==> src/rtl/fetch_stage_if.sv <==
`default_nettype none
// ============================================================================
// Module      : fetch_stage_if
// Description : Bundles the handshake and memory signals of the instruction
//               fetch stage.
//               master modport : the fetch stage (drives the memory address,
//                                the instruction and the status outputs)
//               slave modport  : the surrounding environment (sequencer,
//                                memory, decoder)
//               Fetch control  : fetch_req, pc_load, pc_next, kernel_flag,
//                                fault_clr
//               Memory side    : mem_addr, mem_rd, mem_rdata, acc_inv
//               Decoder side   : instr, instr_valid, instr_pc, instr_ready
//               Status         : pc, busy, fault
// Revision    : 1.0 - initial release
// ============================================================================
interface fetch_stage_if;
  logic        fetch_req;
  logic        pc_load;
  logic [15:0] pc_next;
  logic        kernel_flag;
  logic [15:0] mem_rdata;
  logic        acc_inv;
  logic        fault_clr;
  logic        instr_ready;
  logic [15:0] mem_addr;
  logic        mem_rd;
  logic [15:0] instr;
  logic        instr_valid;
  logic [15:0] instr_pc;
  logic [15:0] pc;
  logic        busy;
  logic        fault;

  modport master (
    input  fetch_req, pc_load, pc_next, kernel_flag, mem_rdata, acc_inv,
           fault_clr, instr_ready,
    output mem_addr, mem_rd, instr, instr_valid, instr_pc, pc, busy, fault
  );

  modport slave (
    output fetch_req, pc_load, pc_next, kernel_flag, mem_rdata, acc_inv,
           fault_clr, instr_ready,
    input  mem_addr, mem_rd, instr, instr_valid, instr_pc, pc, busy, fault
  );
endinterface
`default_nettype wire

==> src/rtl/fetch_stage.sv <==
`default_nettype none
// ============================================================================
// Module      : fetch_stage
// Description : Instruction-fetch stage. Holds the PC, issues a one-cycle
//               read strobe to memory, waits MEM_LATENCY clocks, captures the
//               16-bit word into the instruction register and presents it to
//               the decoder with a valid/ready handshake. An AccInv response
//               raises a sticky fault.
//               Optional macro FETCH_KERNEL_CHECK_EN: user-mode fetches below
//               USER_BASE fault immediately without touching memory.
// Ports       : clk  - system clock, rising edge
//               rst  - synchronous active-high reset
//               bus  - fetch_stage_if.master (control, memory, decoder and
//                      status signals)
// Revision    : 1.0 - initial release
// ============================================================================
module fetch_stage #(
  parameter logic [15:0] RESET_PC    = 16'h3000,
  parameter int          MEM_LATENCY = 1,
  parameter logic [15:0] USER_BASE   = 16'h3000
) (
  input  wire logic      clk,
  input  wire logic      rst,
  fetch_stage_if.master  bus
);

  typedef enum logic [2:0] {
    S_IDLE  = 3'd0,
    S_ISSUE = 3'd1,
    S_WAIT  = 3'd2,
    S_VALID = 3'd3,
    S_FAULT = 3'd4
  } state_t;

  // Counter reloads with MEM_LATENCY-1 so capture happens MEM_LATENCY clocks
  // after the read strobe; two bits cover latencies 1..4.
  localparam logic [1:0] c_CNT_INIT = 2'(MEM_LATENCY - 1);

  state_t      r_state;
  logic [15:0] r_pc;
  logic [15:0] r_mem_addr;
  logic        r_mem_rd;
  logic [15:0] r_instr;
  logic        r_instr_valid;
  logic [15:0] r_instr_pc;
  logic        r_busy;
  logic        r_fault;
  logic [1:0]  r_cnt;

  logic        w_priv_fault;

`ifdef FETCH_KERNEL_CHECK_EN
  assign w_priv_fault = !bus.kernel_flag && (r_pc < USER_BASE);
`else
  assign w_priv_fault = 1'b0;
  // Mode inputs are intentionally ignored in this build.
  wire w_unused = &{1'b0, bus.kernel_flag, USER_BASE};
`endif

  always_ff @(posedge clk) begin
    if (rst) begin
      r_state       <= S_IDLE;
      r_pc          <= RESET_PC;
      r_mem_addr    <= RESET_PC;
      r_mem_rd      <= 1'b0;
      r_instr       <= 16'h0000;
      r_instr_valid <= 1'b0;
      r_instr_pc    <= 16'h0000;
      r_busy        <= 1'b0;
      r_fault       <= 1'b0;
      r_cnt         <= 2'd0;
    end else begin
      case (r_state)
        S_IDLE: begin
          if (bus.pc_load) begin
            r_pc <= bus.pc_next;
          end else if (bus.fetch_req) begin
            r_busy <= 1'b1;
            if (w_priv_fault) begin
              r_state <= S_FAULT;
              r_fault <= 1'b1;
            end else begin
              r_state    <= S_ISSUE;
              r_mem_rd   <= 1'b1;
              r_mem_addr <= r_pc;
            end
          end
        end

        S_ISSUE, S_WAIT, S_VALID: begin
          if (bus.pc_load) begin
            // Flush: whatever is in flight or presented is dropped.
            r_state       <= S_IDLE;
            r_pc          <= bus.pc_next;
            r_mem_rd      <= 1'b0;
            r_instr_valid <= 1'b0;
            r_busy        <= 1'b0;
          end else if (r_state == S_ISSUE) begin
            r_state  <= S_WAIT;
            r_mem_rd <= 1'b0;
            r_cnt    <= c_CNT_INIT;
          end else if (r_state == S_WAIT) begin
            if (r_cnt == 2'd0) begin
              if (bus.acc_inv) begin
                // Faulting word is never exposed; PC stays on the bad address.
                r_state <= S_FAULT;
                r_fault <= 1'b1;
              end else begin
                r_state       <= S_VALID;
                r_instr       <= bus.mem_rdata;
                r_instr_pc    <= r_pc;
                r_instr_valid <= 1'b1;
              end
            end else begin
              r_cnt <= r_cnt - 2'd1;
            end
          end else if (bus.instr_ready) begin
            r_state       <= S_IDLE;
            r_pc          <= r_pc + 16'd1;
            r_instr_valid <= 1'b0;
            r_busy        <= 1'b0;
          end
        end

        S_FAULT: begin
          if (bus.pc_load) begin
            r_state <= S_IDLE;
            r_pc    <= bus.pc_next;
            r_fault <= 1'b0;
            r_busy  <= 1'b0;
          end else if (bus.fault_clr) begin
            r_state <= S_IDLE;
            r_fault <= 1'b0;
            r_busy  <= 1'b0;
          end
        end

        default: begin
          r_state       <= S_IDLE;
          r_mem_rd      <= 1'b0;
          r_instr_valid <= 1'b0;
          r_busy        <= 1'b0;
        end
      endcase
    end
  end

  assign bus.mem_addr    = r_mem_addr;
  assign bus.mem_rd      = r_mem_rd;
  assign bus.instr       = r_instr;
  assign bus.instr_valid = r_instr_valid;
  assign bus.instr_pc    = r_instr_pc;
  assign bus.pc          = r_pc;
  assign bus.busy        = r_busy;
  assign bus.fault       = r_fault;

endmodule
`default_nettype wire
==> src/flat_wrapper.sv <==
// flat-port wrapper written by rule: the top's interface ports become plain ports
module fetch_stage_flat 
#(
  parameter logic [15:0] RESET_PC    = 16'h3000,
  parameter int          MEM_LATENCY = 1,
  parameter logic [15:0] USER_BASE   = 16'h3000
)
  (clk, rst, bus_fetch_req, bus_pc_load, bus_pc_next, bus_kernel_flag, bus_mem_rdata, bus_acc_inv, bus_fault_clr, bus_instr_ready, bus_mem_addr, bus_mem_rd, bus_instr, bus_instr_valid, bus_instr_pc, bus_pc, bus_busy, bus_fault);
  fetch_stage_if bus_i ();
  input  wire logic clk;
  input  wire logic rst;
  input wire logic [$bits(bus_i.fetch_req)-1:0] bus_fetch_req;
  input wire logic [$bits(bus_i.pc_load)-1:0] bus_pc_load;
  input wire logic [$bits(bus_i.pc_next)-1:0] bus_pc_next;
  input wire logic [$bits(bus_i.kernel_flag)-1:0] bus_kernel_flag;
  input wire logic [$bits(bus_i.mem_rdata)-1:0] bus_mem_rdata;
  input wire logic [$bits(bus_i.acc_inv)-1:0] bus_acc_inv;
  input wire logic [$bits(bus_i.fault_clr)-1:0] bus_fault_clr;
  input wire logic [$bits(bus_i.instr_ready)-1:0] bus_instr_ready;
  output wire logic [$bits(bus_i.mem_addr)-1:0] bus_mem_addr;
  output wire logic [$bits(bus_i.mem_rd)-1:0] bus_mem_rd;
  output wire logic [$bits(bus_i.instr)-1:0] bus_instr;
  output wire logic [$bits(bus_i.instr_valid)-1:0] bus_instr_valid;
  output wire logic [$bits(bus_i.instr_pc)-1:0] bus_instr_pc;
  output wire logic [$bits(bus_i.pc)-1:0] bus_pc;
  output wire logic [$bits(bus_i.busy)-1:0] bus_busy;
  output wire logic [$bits(bus_i.fault)-1:0] bus_fault;
  assign bus_i.fetch_req = bus_fetch_req;
  assign bus_i.pc_load = bus_pc_load;
  assign bus_i.pc_next = bus_pc_next;
  assign bus_i.kernel_flag = bus_kernel_flag;
  assign bus_i.mem_rdata = bus_mem_rdata;
  assign bus_i.acc_inv = bus_acc_inv;
  assign bus_i.fault_clr = bus_fault_clr;
  assign bus_i.instr_ready = bus_instr_ready;
  assign bus_mem_addr = bus_i.mem_addr;
  assign bus_mem_rd = bus_i.mem_rd;
  assign bus_instr = bus_i.instr;
  assign bus_instr_valid = bus_i.instr_valid;
  assign bus_instr_pc = bus_i.instr_pc;
  assign bus_pc = bus_i.pc;
  assign bus_busy = bus_i.busy;
  assign bus_fault = bus_i.fault;
  fetch_stage #(.RESET_PC(RESET_PC), .MEM_LATENCY(MEM_LATENCY), .USER_BASE(USER_BASE)) u_core (.clk(clk), .rst(rst), .bus(bus_i));
endmodule
==> config.mk <==
export PLATFORM = ihp-sg13g2
export DESIGN_NAME = fetch_stage_flat
export DESIGN_NICKNAME = d
export VERILOG_FILES = /design/src/rtl/fetch_stage_if.sv /design/src/rtl/fetch_stage.sv /design/src/flat_wrapper.sv
export SDC_FILE = /design/constraint.sdc
export NUM_CORES = 1
export LEC_CHECK = 0
export BUFFER_PORTS_ARGS = -buffer_cell sg13g2_buf_2
export CORE_MARGIN = 20
export CORE_UTILIZATION = 48
export CTS_CLUSTER_DIAMETER = 100
export DETAILED_ROUTE_END_ITERATION = 6
export PLACE_DENSITY = 0.78
export SYNTH_ARGS = -nofsm -noshare
export SYNTH_HDL_FRONTEND = slang
export SYNTH_SLANG_ARGS = --single-unit
==> constraint.sdc <==
create_clock -name clk -period 1.15 [get_ports clk]
set_input_delay 0.345 -clock clk [delete_from_list [all_inputs] [get_ports clk]]
set_output_delay 0.345 -clock clk [all_outputs]
set_load 0.02 [all_outputs]
==> ihp-sg13g2_excerpts/config.mk <==
# Some lines of ihp-sg13g2/config.mk
# The design's config.mk overrides what is set with ?=.
export DONT_USE_CELLS += \
sg13g2_lgcp_1 \
sg13g2_sighold \
sg13g2_slgcp_1 \
sg13g2_dfrbp_2
export IO_PLACER_V ?= Metal2
export IO_PLACER_H ?= Metal3
export MIN_ROUTING_LAYER    ?= Metal2
export MAX_ROUTING_LAYER    ?= Metal5
==> ihp-sg13g2_excerpts/tech.lef <==
# Some lines of ihp-sg13g2/lef/sg13g2_tech.lef
LAYER Metal2
  TYPE ROUTING ;
  DIRECTION VERTICAL ;
  PITCH 0.48 ;
  WIDTH 0.20 ;
END Metal2
LAYER Metal3
  TYPE ROUTING ;
  DIRECTION HORIZONTAL ;
  PITCH 0.42 ;
  WIDTH 0.20 ;
END Metal3
LAYER Metal4
  TYPE ROUTING ;
  DIRECTION VERTICAL ;
  PITCH 0.48 ;
  WIDTH 0.20 ;
END Metal4
LAYER Metal5
  TYPE ROUTING ;
  DIRECTION HORIZONTAL ;
  PITCH 0.42 ;
  WIDTH 0.20 ;
END Metal5
# Some lines of ihp-sg13g2/lef/sg13g2_stdcell.lef
SITE CoreSite
  CLASS CORE ;
  SIZE 0.48 BY 3.78 ;
END CoreSite
==> ihp-sg13g2_excerpts/setRC.tcl <==
# Some lines of ihp-sg13g2/setRC.tcl
# kohm/um and pF/um, for estimates until the routed wires are extracted.
set_layer_rc -layer Metal2 -resistance 2.53519E-03 -capacitance 1.69121E-04
set_layer_rc -layer Metal3 -resistance 1.54329E-03 -capacitance 1.82832E-04
set_layer_rc -layer Metal4 -resistance 6.31424E-04 -capacitance 1.66454E-04
set_layer_rc -layer Metal5 -resistance 6.84051E-04 -capacitance 8.57431E-05
set_wire_rc -signal -resistance 2.07259E-03 -capacitance 1.73072E-04
set_wire_rc -clock -resistance 2.48603E-03 -capacitance 1.44812E-04
==> ihp-sg13g2_excerpts/cells.lib <==
/* Excerpt of the cell library that the flow read, with its values unchanged. Cells: for some kinds
   of gate, the type with the most total area after synthesis (run 1). It also covers part of the
   worst setup path after layout (run 1). Some of that path's arcs have their delay table, in full.
   Everything else is left out. */
/* ihp-sg13g2/lib/sg13g2_stdcell_typ_1p20V_25C.lib */
library (sg13g2_stdcell_typ_1p20V_25C) {
  delay_model : table_lookup;
  capacitive_load_unit (1,pf);
  leakage_power_unit : "1pW";
  time_unit : "1ns";
  voltage_unit : "1V";
  input_threshold_pct_fall : 50;
  input_threshold_pct_rise : 50;
  nom_temperature : 25;
  nom_voltage : 1.2;
  output_threshold_pct_fall : 50;
  output_threshold_pct_rise : 50;
  slew_lower_threshold_pct_fall : 20;
  slew_lower_threshold_pct_rise : 20;
  slew_upper_threshold_pct_fall : 80;
  slew_upper_threshold_pct_rise : 80;
  operating_conditions (sg13g2_stdcell_typ_1p20V_25C) {
    process : 1;
    temperature : 25;
    voltage : 1.2;
  }
  lu_table_template (TIMING_DELAY_7x7ds1) {
    variable_1 : input_net_transition;
    variable_2 : total_output_net_capacitance;
  }
  cell (sg13g2_a21oi_1) {
    area : 9.072;
    cell_leakage_power : 114.477;
    pin (Y) {
      direction : "output";
      function : "!((A1*A2)+B1)";
    }
    pin (A1) {
      direction : "input";
      capacitance : 0.00301392;
    }
    pin (A2) {
      direction : "input";
      capacitance : 0.00304949;
    }
    pin (B1) {
      direction : "input";
      capacitance : 0.00287829;
    }
  }
  cell (sg13g2_buf_4) {
    area : 14.5152;
    pin (X) {
      direction : "output";
      function : "A";
      timing () {
        related_pin : "A";
        timing_sense : positive_unate;
        timing_type : combinational;
        cell_rise (TIMING_DELAY_7x7ds1) {
          index_1 ("0.0186, 0.0966, 0.174, 0.3294, 0.6408, 1.263, 2.5074");
          index_2 ("0.001, 0.0936, 0.156, 0.2592, 0.432, 0.72, 1.2");
          values ( \
            "0.0708627, 0.146472, 0.190494, 0.262318, 0.382614, 0.582578, 0.915767", \
            "0.112562, 0.189354, 0.233147, 0.305124, 0.425221, 0.625319, 0.958699", \
            "0.142069, 0.221334, 0.264958, 0.336668, 0.456993, 0.657009, 0.989728", \
            "0.186016, 0.270647, 0.313167, 0.384914, 0.504516, 0.704125, 1.03711", \
            "0.250398, 0.343617, 0.387176, 0.458528, 0.576566, 0.774763, 1.10751", \
            "0.343592, 0.452729, 0.497676, 0.567669, 0.685707, 0.882699, 1.21466", \
            "0.476174, 0.609273, 0.659483, 0.731131, 0.84833, 1.04444, 1.3752" \
          );
        }
      }
    }
    pin (A) {
      direction : "input";
      capacitance : 0.00370215;
    }
  }
  cell (sg13g2_dfrbpq_1) {
    area : 48.9888;
    cell_leakage_power : 510.516;
    pin (Q) {
      direction : "output";
      function : "IQ";
      timing () {
        related_pin : "CLK";
        timing_sense : non_unate;
        timing_type : rising_edge;
        cell_rise (TIMING_DELAY_7x7ds1) {
          index_1 ("0.0186, 0.0966, 0.174, 0.3294, 0.6408, 1.263, 2.5074");
          index_2 ("0.001, 0.0234, 0.039, 0.0648, 0.108, 0.18, 0.3");
          values ( \
            "0.156312, 0.221556, 0.264872, 0.336742, 0.456284, 0.655461, 0.98727", \
            "0.193883, 0.259702, 0.303134, 0.374646, 0.494267, 0.693571, 1.02603", \
            "0.219552, 0.28525, 0.328671, 0.400172, 0.519756, 0.718981, 1.05283", \
            "0.258003, 0.323679, 0.367198, 0.438686, 0.558207, 0.75734, 1.0894", \
            "0.313349, 0.378983, 0.422406, 0.494019, 0.613563, 0.812697, 1.14462", \
            "0.389671, 0.455303, 0.498808, 0.570266, 0.689911, 0.889149, 1.22102", \
            "0.492522, 0.55849, 0.601935, 0.673454, 0.793027, 0.992345, 1.32417" \
          );
        }
      }
    }
    pin (CLK) {
      direction : "input";
      capacitance : 0.00276968;
    }
    pin (D) {
      direction : "input";
      capacitance : 0.00141962;
    }
    pin (RESET_B) {
      direction : "input";
      capacitance : 0.00508666;
    }
    ff (IQ,IQN) {
      clear : "RESET_B'";
      clocked_on : "CLK";
      next_state : "D";
    }
  }
  cell (sg13g2_nand2_1) {
    area : 7.2576;
    cell_leakage_power : 81.2456;
    pin (Y) {
      direction : "output";
      function : "!(A*B)";
    }
    pin (A) {
      direction : "input";
      capacitance : 0.00288593;
    }
    pin (B) {
      direction : "input";
      capacitance : 0.00297812;
    }
  }
  cell (sg13g2_o21ai_1) {
    area : 9.072;
    cell_leakage_power : 126.64;
    pin (Y) {
      direction : "output";
      function : "!((A1+A2)*B1)";
    }
    pin (A1) {
      direction : "input";
      capacitance : 0.00337155;
    }
    pin (A2) {
      direction : "input";
      capacitance : 0.0033406;
    }
    pin (B1) {
      direction : "input";
      capacitance : 0.00320963;
    }
  }
}
# Cells and area after synthesis (run 1), for the excerpt's cell types
[synth_cell_usage]
columns = ["cell", "count", "area_um2"]
rows = [
  ["dfrbpq_1", 73, 3576.2],
  ["nand2_1", 109, 791.1],
  ["a21oi_1", 73, 662.3],
  ["o21ai_1", 25, 226.8],
  ["other types (26)", 133, 1406.0],
  ["total", 413, 6662.3],
]

# Worst setup path after layout (run 1), arc by arc
# Loads are pin plus wire capacitance. Wire resistance can move a delay away from a plain table lookup.
[layout_launch]
path_kind = "reg2out"
launch_clock_arrival_ns = 0.3264
[layout_path_arcs]
columns = ["cell", "pins", "edge_in_out", "wire_delay_in_ns", "input_slew_ns", "fanout", "load_pF", "arc_delay_ns"]
rows = [
  ["dfrbpq_1", "CLK -> Q", "rise -> rise", 0.0000, 0.0315, 2, 0.0093, 0.1867],
  ["buf_4", "A -> X", "rise -> rise", 0.0001, 0.0473, 7, 0.0514, 0.1268],
  ["buf_2", "A -> X", "rise -> rise", 0.0016, 0.0663, 1, 0.0236, 0.1137],
]
[layout_path_end]
t_arrival_ns = 0.7556
t_required_ns = 0.8050
slack_ns = 0.0494

==> results by group, run 1 <==
Drt
  • Final ANT Viol Nets: 0
  • Via count: 3574
  • DRC Markers: 0
  • Metal4 wire length: 621 microns
  • DRT Wirelength: 15800 microns
  • Routed WL per cell: 23.6 microns
  • Initial DRT Pass Iterations: 4
  • Vias per cell: 5.33
  • Routed wl Metal3: 6410 microns
  • Number of DRC markers in iteration 0: 232
  • Wire length on Metal2: 8760 microns

Power
  • Switching Share: 21.0%
  • Pwr per Cell Area: 710 mW/mm^2
  • Max IR drop VDD: 19.0 mV
  • Logic pwr share: 16.7%
  • Clk pwr share: 26.6%
  • Static leakage: 318 nW
  • Net Switching: 1.38 mW
  • Int Power: 5.20 mW
  • Sequential power share: 56.7%
  • Post-layout power: 6.57 mW

Timing
  • Slew Limit Fails: 0
  • Final setup vio count: 0
  • Slew headroom: 91.2%
  • Tcrit/Tclk final: 95.7%
  • Max frequency: 0.909 GHz
  • Final hold viol count: 0
  • Pins over their fanout limit: 1
  • Slew of the pin with the lowest slew margin: 220 ps
  • Fin crit period: 1100 ps
  • Clock skew: 4.74 ps

GRT
  • Number of global-route vias before repair: 3687
  • Total GRT Usage: 8.64%
  • First-pass GRT wire length: 23800 microns
  • Grt total ovfl: 0
  • Largest net degree at the start of global routing: 17
  • Initial antenna violation count: 0

Layout
  • Layout Nets: 705
  • Filler cell count: 646
  • # diodes: 0
  • Ratio of cells with drive above 1 in the final layout: 27.5%
  • P&R area growth vs syn: 39.0%
  • Cell Count, Final, Fillers Out: 670

CTS
  • Worst skew pair latency: 330 ps
  • Num CTS Buffers: 17
  • Htree depth: 4
  • CTS tree: built
  • Hold Buf Count CTS: 0
  • Clk buf depth: 2
  • Clock Pin Slew Worst Setup and Hold Paths: 30 ps
  • CTS sink cnt: 73
  • CTS root buffer: buf_4

Floorplan
  • Effective utilization at floorplan: 50.0%
  • Die height: 158 microns
  • Chip width: 158 microns
  • I/O pins: 108
  • Core ar.: 0.0133 sq mm
  • Row count: 30
  • TAP cells: 0
  • Die area: 0.0249 sq mm

Min path
  • Hold Path End: u_core.bus.instr[3]
  • Hold Crit Class: in -> reg
  • Hold wc startpoint: bus_mem_rdata[3]
  • Min-Delay Path Depth: 3

Placement
  • IO buf count: 106
  • Placer congestion estimate: 0.512
  • Dpl cells: 642
  • Dpl hpwl: 12700 microns

Worst setup path
  • Worst setup EP type: output pin
  • Crit path launch type: flop
  • Reg-to-Reg Start: u_core.r_state[1]
  • R2r setup slk: 50 ps
  • Worst reg-to-reg path cell count: 6
  • Setup CP Type: reg -> out
  • Critical path peak fanout: 7
  • R2r endpoint: u_core.bus.pc[7]
  • Worst EP arrival: 760 ps
  • CP required: 810 ps

Flow run
  • Maxcap violations: 0

Synthesis
  • Post-Syn Area: 0.00666 sq mm
  • Synth Warn #: 1
  • Average instance area after synthesis: 16.1 sq um
  • Post-Synthesis Cells: 413
  • Post-synth cell types: 30
  • Sequential fraction of the synthesis area: 53.7%
  • #FFs+latches synth: 73

Run status
  • Status: finished, violations left
  • Violated checks: max-fanout violations
logic make-up after synthesis:
family / share of synthesized area, %
AO/OA/AOI/OAI: 17.0
buffers and inverters: 5.23
AND/OR/NAND/NOR: 23.7
multiplexers: 0.272
other: 0.109
flip-flops: 53.7
how the worst max path moves through the flow:
stage,end,depth (start not counted),startpoint
after floorplan,u_core.bus.instr_pc[4],8,bus_pc_load
after global placement,u_core.bus.mem_addr[12],7,bus_pc_load
after detailed placement,u_core.bus.mem_addr[13],7,bus_pc_load
after CTS,bus_pc[7],2,u_core.bus.pc[7]
after global routing,u_core.bus.mem_addr[5],7,u_core.r_state[1]
final,bus_pc[4],2,u_core.bus.pc[4]
worst max-delay path, cell delays in order, from the launching register on:
cell      delay, ps
dfrbpq_1        190
buf_4           130
buf_2           110
cell usage in the layout, fill, tap and decap left out, drive strengths merged, types with 2 or more instances in the layout:
cell / instances
nor3: 7
a22oi: 5
dfrbpq: 73
a221oi: 5
and2: 10
and3: 5
nand2: 111
inv: 11
a21o: 7
buf: 205
nand4: 5
a21oi: 75
tiehi: 73
or2: 9
nor4: 2
o21ai: 25
nand2b: 8
nor2b: 5
nand3: 8
nor2: 16
and4: 3
cells in the mapped netlist:
library cell | n | area, sq um
a21oi_2 | 2 | 29.0
and4_1 | 3 | 43.5
dfrbpq_1 | 73 | 3580
nand2_1 | 109 | 791
or2_1 | 9 | 81.6
and3_1 | 5 | 63.5
nor4_1 | 2 | 21.8
nand4_1 | 5 | 54.4
nand3b_1 | 1 | 12.7
nor2b_1 | 5 | 45.4
a221oi_1 | 5 | 72.6
and2_1 | 9 | 81.6
buf_8 | 7 | 165
a21o_1 | 7 | 88.9
inv_1 | 4 | 21.8
nand2b_1 | 8 | 72.6
nor2_1 | 11 | 79.8
a21oi_1 | 73 | 662
tiehi | 1 | 7.26
and2_2 | 1 | 10.9
nor2_2 | 5 | 54.4
nor3_1 | 6 | 54.4
nand3_1 | 8 | 72.6
buf_1 | 11 | 79.8
a22oi_1 | 5 | 54.2
o21ai_1 | 25 | 227
nand2_2 | 2 | 21.8
nor3_2 | 1 | 16.3
buf_2 | 9 | 81.6
mux2_1 | 1 | 18.1
power groups by stage:
stage | Clock [mW] | Combinational [mW] | Sequential (mW)
3_3_place_gp | 0 | 1.01 | 3.73
3_5_place_dp | 0 | 1.03 | 3.74
2_1_floorplan | 0 | 0.488 | 3.83
6_report | 1.75 | 1.10 | 3.73
4_1_cts | 1.79 | 1.05 | 3.71
5_1_grt | 1.88 | 1.19 | 3.74
cell type report:
| class | count | area, sq um | share of cell area [%] |
|---|---|---|---|
| sequential | 73 | 3590 | 38.7 |
| multi-input combinational | 308 | 2730 | 29.5 |
| timing repair buffer | 188 | 1960 | 21.2 |
| tie | 73 | 530 | 5.72 |
| clock buffer | 17 | 392 | 4.23 |
| clock inverter | 7 | 38.1 | 0.411 |
| inverter | 4 | 21.8 | 0.235 |
layer usage:
metal,up-vias,global-route usage (%),share of wire (%)
Metal1,1906,-,-
Metal2,1569,22.7,55
Metal3,99,12.9,41
Metal4,0,0.0931,3.9
Metal5,-,0,0
flip-flops by register name, summed over array words and instances, names as in the netlist:
| register | count |
|---|---|
| u_core.bus.busy | 1 |
| u_core.bus.fault | 1 |
| u_core.bus.instr | 16 |
| u_core.bus.instr_pc | 16 |
| u_core.bus.instr_valid | 1 |
| u_core.bus.mem_addr | 16 |
| u_core.bus.mem_rd | 1 |
| u_core.bus.pc | 16 |
| u_core.r_cnt | 2 |
| u_core.r_state | 3 |
stage by stage:
step                hold WS, ps  utilization [%]  setup WS (ps)  setup TNS, ps  area, sq um
finish                      184             69.4           49.4              0         9260
global route                157             69.4          -4.83          -10.2         9260
CTS                         169             68.7           8.66              0         9160
detailed placement          289             65.1           -129          -5430         8680
global placement            283             65.1           -112          -4270         8680
floorplan                   277                -          0.553              0         7190
repair_timing:
item,in CTS,in global routing
pin swaps,2,4
resized for setup,13,19
endpoints found under the setup margin,29,34
cloned,0,0
setup buffers,3,2
Note: power is estimated with default switching activity, not from simulation.
==> inputs of run 2 (changes only) <==
ABC_AREA = 1   (was unset)
GPL_ROUTABILITY_DRIVEN = 0   (was unset)
==> run 2 against run 1 <==
The flow finishes with violations (max-fanout violations, negative setup slack); non-clock buffer count is 62 higher; synthesized cell count shrank 2.7%; sequential share of layout area is 3.2 points lower; power up 30%; setup slack worse by 380 ps; utilization rose by 11 points; via count rose by 10%; cell area is 9.1% higher; routed wire length grew 10%; critical endpoint is now u_core.bus.pc[14]; largest cell class unchanged; highest routed layer is now Metal5.
==> results by group, run 2 <==
Run status
  • Status: finished, violations left
  • Violated checks: max-fanout violations, negative setup slack

Synthesis
  • Post-Syn Area: 0.00634 sq mm
  • Synth Flop Type: dfrbpq_1
  • Post-Synthesis Cells: 402
  • Area share of the largest cell type after synthesis: 56.4%
  • Top cell type by total area after synthesis: dfrbpq_1
  • Most instantiated cells after synthesis: a21oi_1, dfrbpq_1, inv_1
  • Sequential fraction of the synthesis area: 56.4%
  • Synth Warn #: 1
  • Top post-synthesis cells by area: dfrbpq_1, a21oi_1, o21ai_1
  • #FFs+latches synth: 73
  • Average instance area after synthesis: 15.8 sq um
  • Post-synth cell types: 25

Layout
  • # diodes: 0
  • Final Cell Area: 0.0101 sq mm
  • Commonest non-fill, non-tap cells in the layout: buf_2, buf_1, tiehi, inv_1, dfrbpq_1
  • Layout Nets: 761
  • Filler cell count: 470
  • Ratio of cells with drive above 1 in the final layout: 34.1%
  • P&R area growth vs syn: 59.4%
  • Cell Count, Final, Fillers Out: 734
  • Most common cell after layout, fill and taps aside: buf_2

CTS
  • Hold Buf Count CTS: 0
  • CTS sink cnt: 73
  • CTS root buffer: buf_4
  • Worst skew pair latency: 340 ps
  • Clock Pin Slew Worst Setup and Hold Paths: 40 ps
  • Num CTS Buffers: 17
  • CTS tree: built
  • Htree depth: 4
  • Clk buf depth: 2

Placement
  • Dpl hpwl: 11800 microns
  • Dpl cells: 667
  • Post-place instance area: 0.00861 sq mm
  • IO buf count: 106

Worst setup path
  • Worst EP arrival: 1690 ps
  • Crit path launch type: flop
  • Setup CP Type: reg -> reg
  • CP required: 1360 ps
  • Critical path peak fanout: 4
  • Worst setup EP type: flop

Drt
  • Vias per cell: 5.36
  • Via count: 3934
  • Final ANT Viol Nets: 0
  • Initial DRT Pass Iterations: 4
  • Metal4 wire length: 757 microns
  • Wire length on Metal2: 9600 microns
  • DRC Markers: 0
  • Number of DRC markers in iteration 0: 272
  • Routed wl Metal3: 7060 microns
  • Routed WL per cell: 23.7 microns
  • DRT Wirelength: 17400 microns

Timing
  • Slew of the pin with the lowest slew margin: 192 ps
  • Pins over their fanout limit: 1
  • Clock skew: 6.06 ps
  • Final setup vio count: 71
  • Final hold viol count: 0
  • Slew headroom: 92.3%
  • Tcrit/Tclk final: 129%
  • Unrepaired setup endpoints after global routing: yes
  • Fin crit period: 1480 ps
  • Slew Limit Fails: 0
  • Final worst slack: -331 ps
  • Max frequency: 0.675 GHz

Floorplan
  • Effective utilization at floorplan: 50.4%
  • Chip width: 155 microns
  • Row count: 29
  • I/O pins: 108
  • Die height: 155 microns
  • TAP cells: 0
  • Core ar.: 0.0126 sq mm
  • Die area: 0.0240 sq mm

Min path
  • Hold Crit Class: in -> reg

GRT
  • Total GRT Usage: 9.26%
  • Initial antenna violation count: 0
  • Grt total ovfl: 0
  • First-pass GRT wire length: 24900 microns
  • Number of global-route vias before repair: 3778
  • Largest net degree at the start of global routing: 17

Power
  • Post-layout power: 8.57 mW
  • Pwr per Cell Area: 848 mW/mm^2
  • Max IR drop VDD: 18.5 mV
  • Static leakage: 246 nW

Flow run
  • Maxcap violations: 0
==> run 2: cell count changes after synthesis, moves of 7 or more <==
| cell | previous run | this run |
|---|---|---|
| and2_1 | 9 | 0 |
| inv_1 | 4 | 69 |
| nand2_1 | 109 | 36 |
| nor2_1 | 11 | 18 |
| o21ai_1 | 25 | 65 |
| or2_1 | 9 | 0 |
==> run 2: metal layers <==
layer / vias to the layer above / track usage [%] / part of all wire, %
Metal1: 1971 / - / -
Metal2: 1804 / 25.2 / 55
Metal3: 157 / 13.3 / 41
Metal4: 2 / 0 / 4.3
Metal5: - / 0 / 0.069
==> run 2: stage by stage <==
stage / worst slack, ps / setup TNS (ps) / utilization, % / hold WS, ps
floorplan: -362 / -2200 / - / 284
global placement: -206 / -10670 / 68.5 / 273
detailed placement: -265 / -12490 / 68.5 / 276
CTS: -227 / -8730 / 78.0 / 157
global route: -409 / -18140 / 80.4 / 164
finish: -331 / -11960 / 80.4 / 174
==> run 2: what timing repair did <==
action,4_1_cts,5_1_grt
endpoints found under the setup margin,71,79
resized for setup,65,53
pin swaps,29,32
cloned,0,0
setup buffers,32,19
==> run 2: path summary, 6_finish.rpt <==
kind                  startpoint                   to  slack (ps)  cells after the start
max             u_core.bus.pc[1]    u_core.bus.pc[14]        -330                      9
min                          rst    u_core.bus.pc[15]         170                      2
max reg2reg     u_core.bus.pc[1]    u_core.bus.pc[14]        -330                      9
min reg2reg  u_core.bus.instr[6]  u_core.bus.instr[6]         280                      2
==> run 2: power breakdown <==
group | total, mW | switching [mW] | internal, mW
sequential | 4.13 | 0.164 | 3.96
combinational | 2.54 | 1.35 | 1.19
clock | 1.91 | 0.762 | 1.14
==> run 2: kinds of logic (layout without fill, tap and decap cells) <==
group | after synthesis | in the layout | synth area share, %
AO/OA/AOI/OAI | 149 | 149 | 22.2
buffers and inverters | 94 | 354 | 10.0
AND/OR/NAND/NOR | 84 | 84 | 11.0
flip-flops | 73 | 73 | 56.4
other | 1 | 73 | 0.114
XOR/XNOR | 1 | 1 | 0.229
==> run 2: area by class of cell <==
type | count | area (sq um) | share of cell area, %
Sequential cell | 73 | 3590 | 35.5
Timing Repair Buffer | 250 | 2740 | 27.1
Multi-Input combinational cell | 234 | 2340 | 23.1
Tie cell | 73 | 530 | 5.24
Clock buffer | 25 | 450 | 4.45
Inverter | 72 | 426 | 4.22
Clock inverter | 7 | 38.1 | 0.377
==> run 2: worst max-delay path, cell delays in order, from the launching register on <==
cell	delay (ps)
dfrbpq_2	190
nand2_2	70
nor3_2	100
nand4_1	170
nor3_2	130
nand4_1	220
nor3_2	180
xnor2_1	140
o21ai_1	90
a21oi_1	70
==> inputs of run 3 (changes only) <==
CORE_UTILIZATION = 56   (was 48)
PLACE_DENSITY = 0.86   (was 0.78)
clock period = 1.8 ns   (was 1.15 ns; I/O delays follow)
==> run 3 against run 2 <==
Fmax decreased by 8.1%; sequential cell count is the same; first-iteration DRC count down 49%; the flow finishes with violations (max-fanout violations); non-clock buffer count shrank 101; routed wire length is 19% lower; critical path type unchanged; highest routed layer unchanged; hold slack improved by 110 ps; cell count is 15% lower; clock skew fell by 1.9 ps; sequential share of layout area rose by 7.2 points; clock power decreased by 41%.
==> results by group, run 3 (synthesis gave the netlist of run 2 again) <==
Worst setup path
  • Crit path launch type: flop
  • Crit path from: u_core.bus.pc[1]
  • CP cell instances: nand2_2 > nor3_2 > nand4_1 > nor3_2 > nand4_1 > nor3_2 > nand2_1 > nand2_1 > nand3_1 > nand2_1 > a21oi_2
  • Slowest CP cell: dfrbpq_1
  • Setup CP Type: reg -> reg
  • Crit path to: u_core.bus.pc[15]
  • Worst EP arrival: 1820 ps
  • Max stage delay on crit path: 240 ps
  • Worst setup EP type: flop
  • Reg-to-Reg Start: u_core.bus.pc[1]
  • CP required: 2010 ps
  • Critical path peak fanout: 5
  • R2r endpoint: u_core.bus.pc[15]
  • R2r setup slk: 190 ps
  • Worst reg-to-reg path cell count: 11

CTS
  • Hold Buf Count CTS: 0
  • Htree depth: 4
  • CTS sink cnt: 73
  • Postcts setup bufs: 0
  • Clock Pin Slew Worst Setup and Hold Paths: 30 ps
  • Clk buf depth: 2
  • CTS tree: built
  • Worst skew pair latency: 330 ps
  • CTS root buffer: buf_4
  • Num CTS Buffers: 17

Timing
  • Tcrit/Tclk final: 89.5%
  • Unrepaired setup endpoints after global routing: no
  • Pins over their fanout limit: 1
  • Slew Limit Fails: 0
  • Max frequency: 0.621 GHz
  • Clock skew: 4.16 ps
  • Final worst slack: 189 ps
  • Total negative slack: 0 ps
  • Final setup vio count: 0
  • Fin crit period: 1610 ps
  • Slew of the pin with the lowest slew margin: 191 ps
  • Slew headroom: 92.4%
  • Final hold viol count: 0

GRT
  • First-pass GRT wire length: 21500 microns
  • Initial antenna violation count: 0
  • Largest net degree at the start of global routing: 17
  • Grt total ovfl: 0
  • Total GRT Usage: 9.08%
  • Number of global-route vias before repair: 3289

Layout
  • Layout Nets: 660
  • Finished Core Util: 77.4%
  • Register area: 0.00358 sq mm
  • Ratio of cells with drive above 1 in the final layout: 23.0%
  • Most common cell after layout, fill and taps aside: buf_2
  • # diodes: 0
  • Final Cell Area: 0.00838 sq mm
  • Multi-input gate area: 0.00212 sq mm
  • Commonest non-fill, non-tap cells in the layout: buf_2, inv_1, a21oi_1, dfrbpq_1, tiehi
  • Filler cell count: 519
  • P&R area growth vs syn: 32.1%

Run status
  • Violated checks: max-fanout violations
  • Status: finished, violations left

Drt
  • Initial DRT Pass Iterations: 4
  • Via count: 3357
  • Routed WL per cell: 22.5 microns
  • DRT Wirelength: 14100 microns
  • Vias per cell: 5.37
  • DRC Markers: 0
  • Number of DRC markers in iteration 0: 139
  • Final ANT Viol Nets: 0

Floorplan
  • Die height: 146 microns
  • Core ar.: 0.0108 sq mm
  • Row count: 27
  • TAP cells: 0
  • Effective utilization at floorplan: 58.6%
  • I/O pins: 108
  • Die area: 0.0214 sq mm
  • Chip width: 146 microns

Power
  • Post-layout power: 4.74 mW
  • Static leakage: 196 nW
  • Pwr per Cell Area: 565 mW/mm^2
  • Max IR drop VDD: 7.17 mV

Placement
  • Placement Setup Slack: 7.90 ps
  • Dpl hpwl: 11500 microns
  • IO buf count: 106
  • Post-place instance area: 0.00794 sq mm

Flow run
  • Maxcap violations: 0

Min path
  • Hold Crit Class: reg -> reg
run 3: changes by cell type in the layout (fill, tap and decap cells not counted), moves of 7 or more:
cell      change
buf_1        -64
buf_8        -26
a21oi_1      +15
a21oi_2      -15
buf_2        -11
nor2_1       +11
nor2_2       -11
inv_1        +10
inv_2         -9
nand2_1       +9
nand2_2       -9
dfrbpq_1      +7
dfrbpq_2      -7
run 3: worst min path at each step:
stage	from	endpoint	slack (ps)	cells past startpoint
after global placement	u_core.bus.instr[0]	u_core.bus.instr[0]	270	2
after CTS	u_core.bus.instr[14]	u_core.bus.instr[14]	290	2
after detailed placement	u_core.bus.instr[14]	u_core.bus.instr[14]	280	2
after floorplan	u_core.r_cnt[1]	u_core.r_cnt[1]	280	2
final	u_core.bus.instr_pc[1]	u_core.bus.instr_pc[1]	290	2
after global routing	u_core.bus.instr[14]	u_core.bus.instr[14]	300	2
run 3: area by class of cell:
class	count	area share [%]
Sequential cell	73	42.7
Multi-Input combinational cell	234	25.3
Timing Repair Buffer	149	15.7
Tie cell	73	6.33
Inverter	72	4.74
Clock buffer	17	4.68
Clock inverter	7	0.455
run 3: worst max-delay path, delay by kind of cell (launching register included):
family / cells / cell delay, ps
DFF: 1 / 240
AOI/OAI and AO/OA: 1 / 50
and+or+nand+nor: 10 / 1190
run 3: timing repair:
item,in CTS,in global routing
hold endpoints to repair,0,0
gates resized for setup,0,1
endpoints found under the setup margin,0,1
run 3: per-layer routing:
| metal | part of all wire (%) | vias to the layer above | wire length [microns] | GRT usage [%] |
|---|---|---|---|---|
| Metal1 | - | 1756 | - | - |
| Metal2 | 53 | 1480 | 7490 | 23.8 |
| Metal3 | 42 | 115 | 5900 | 13.7 |
| Metal4 | 4.4 | 6 | 624 | 0.0862 |
| Metal5 | 0.38 | - | 54 | 0 |
run 3: power by group:
group	internal, mW	switching [mW]	total, mW
registers	2.53	0.129	2.66
logic	0.345	0.618	0.962
clock network	0.681	0.436	1.12
run 3: stage by stage:
stage               instances  hold slack (ps)
floorplan                 474              285
global placement          601              274
detailed placement        601              278
CTS                       625              288
global route              625              303
finish                    625              287
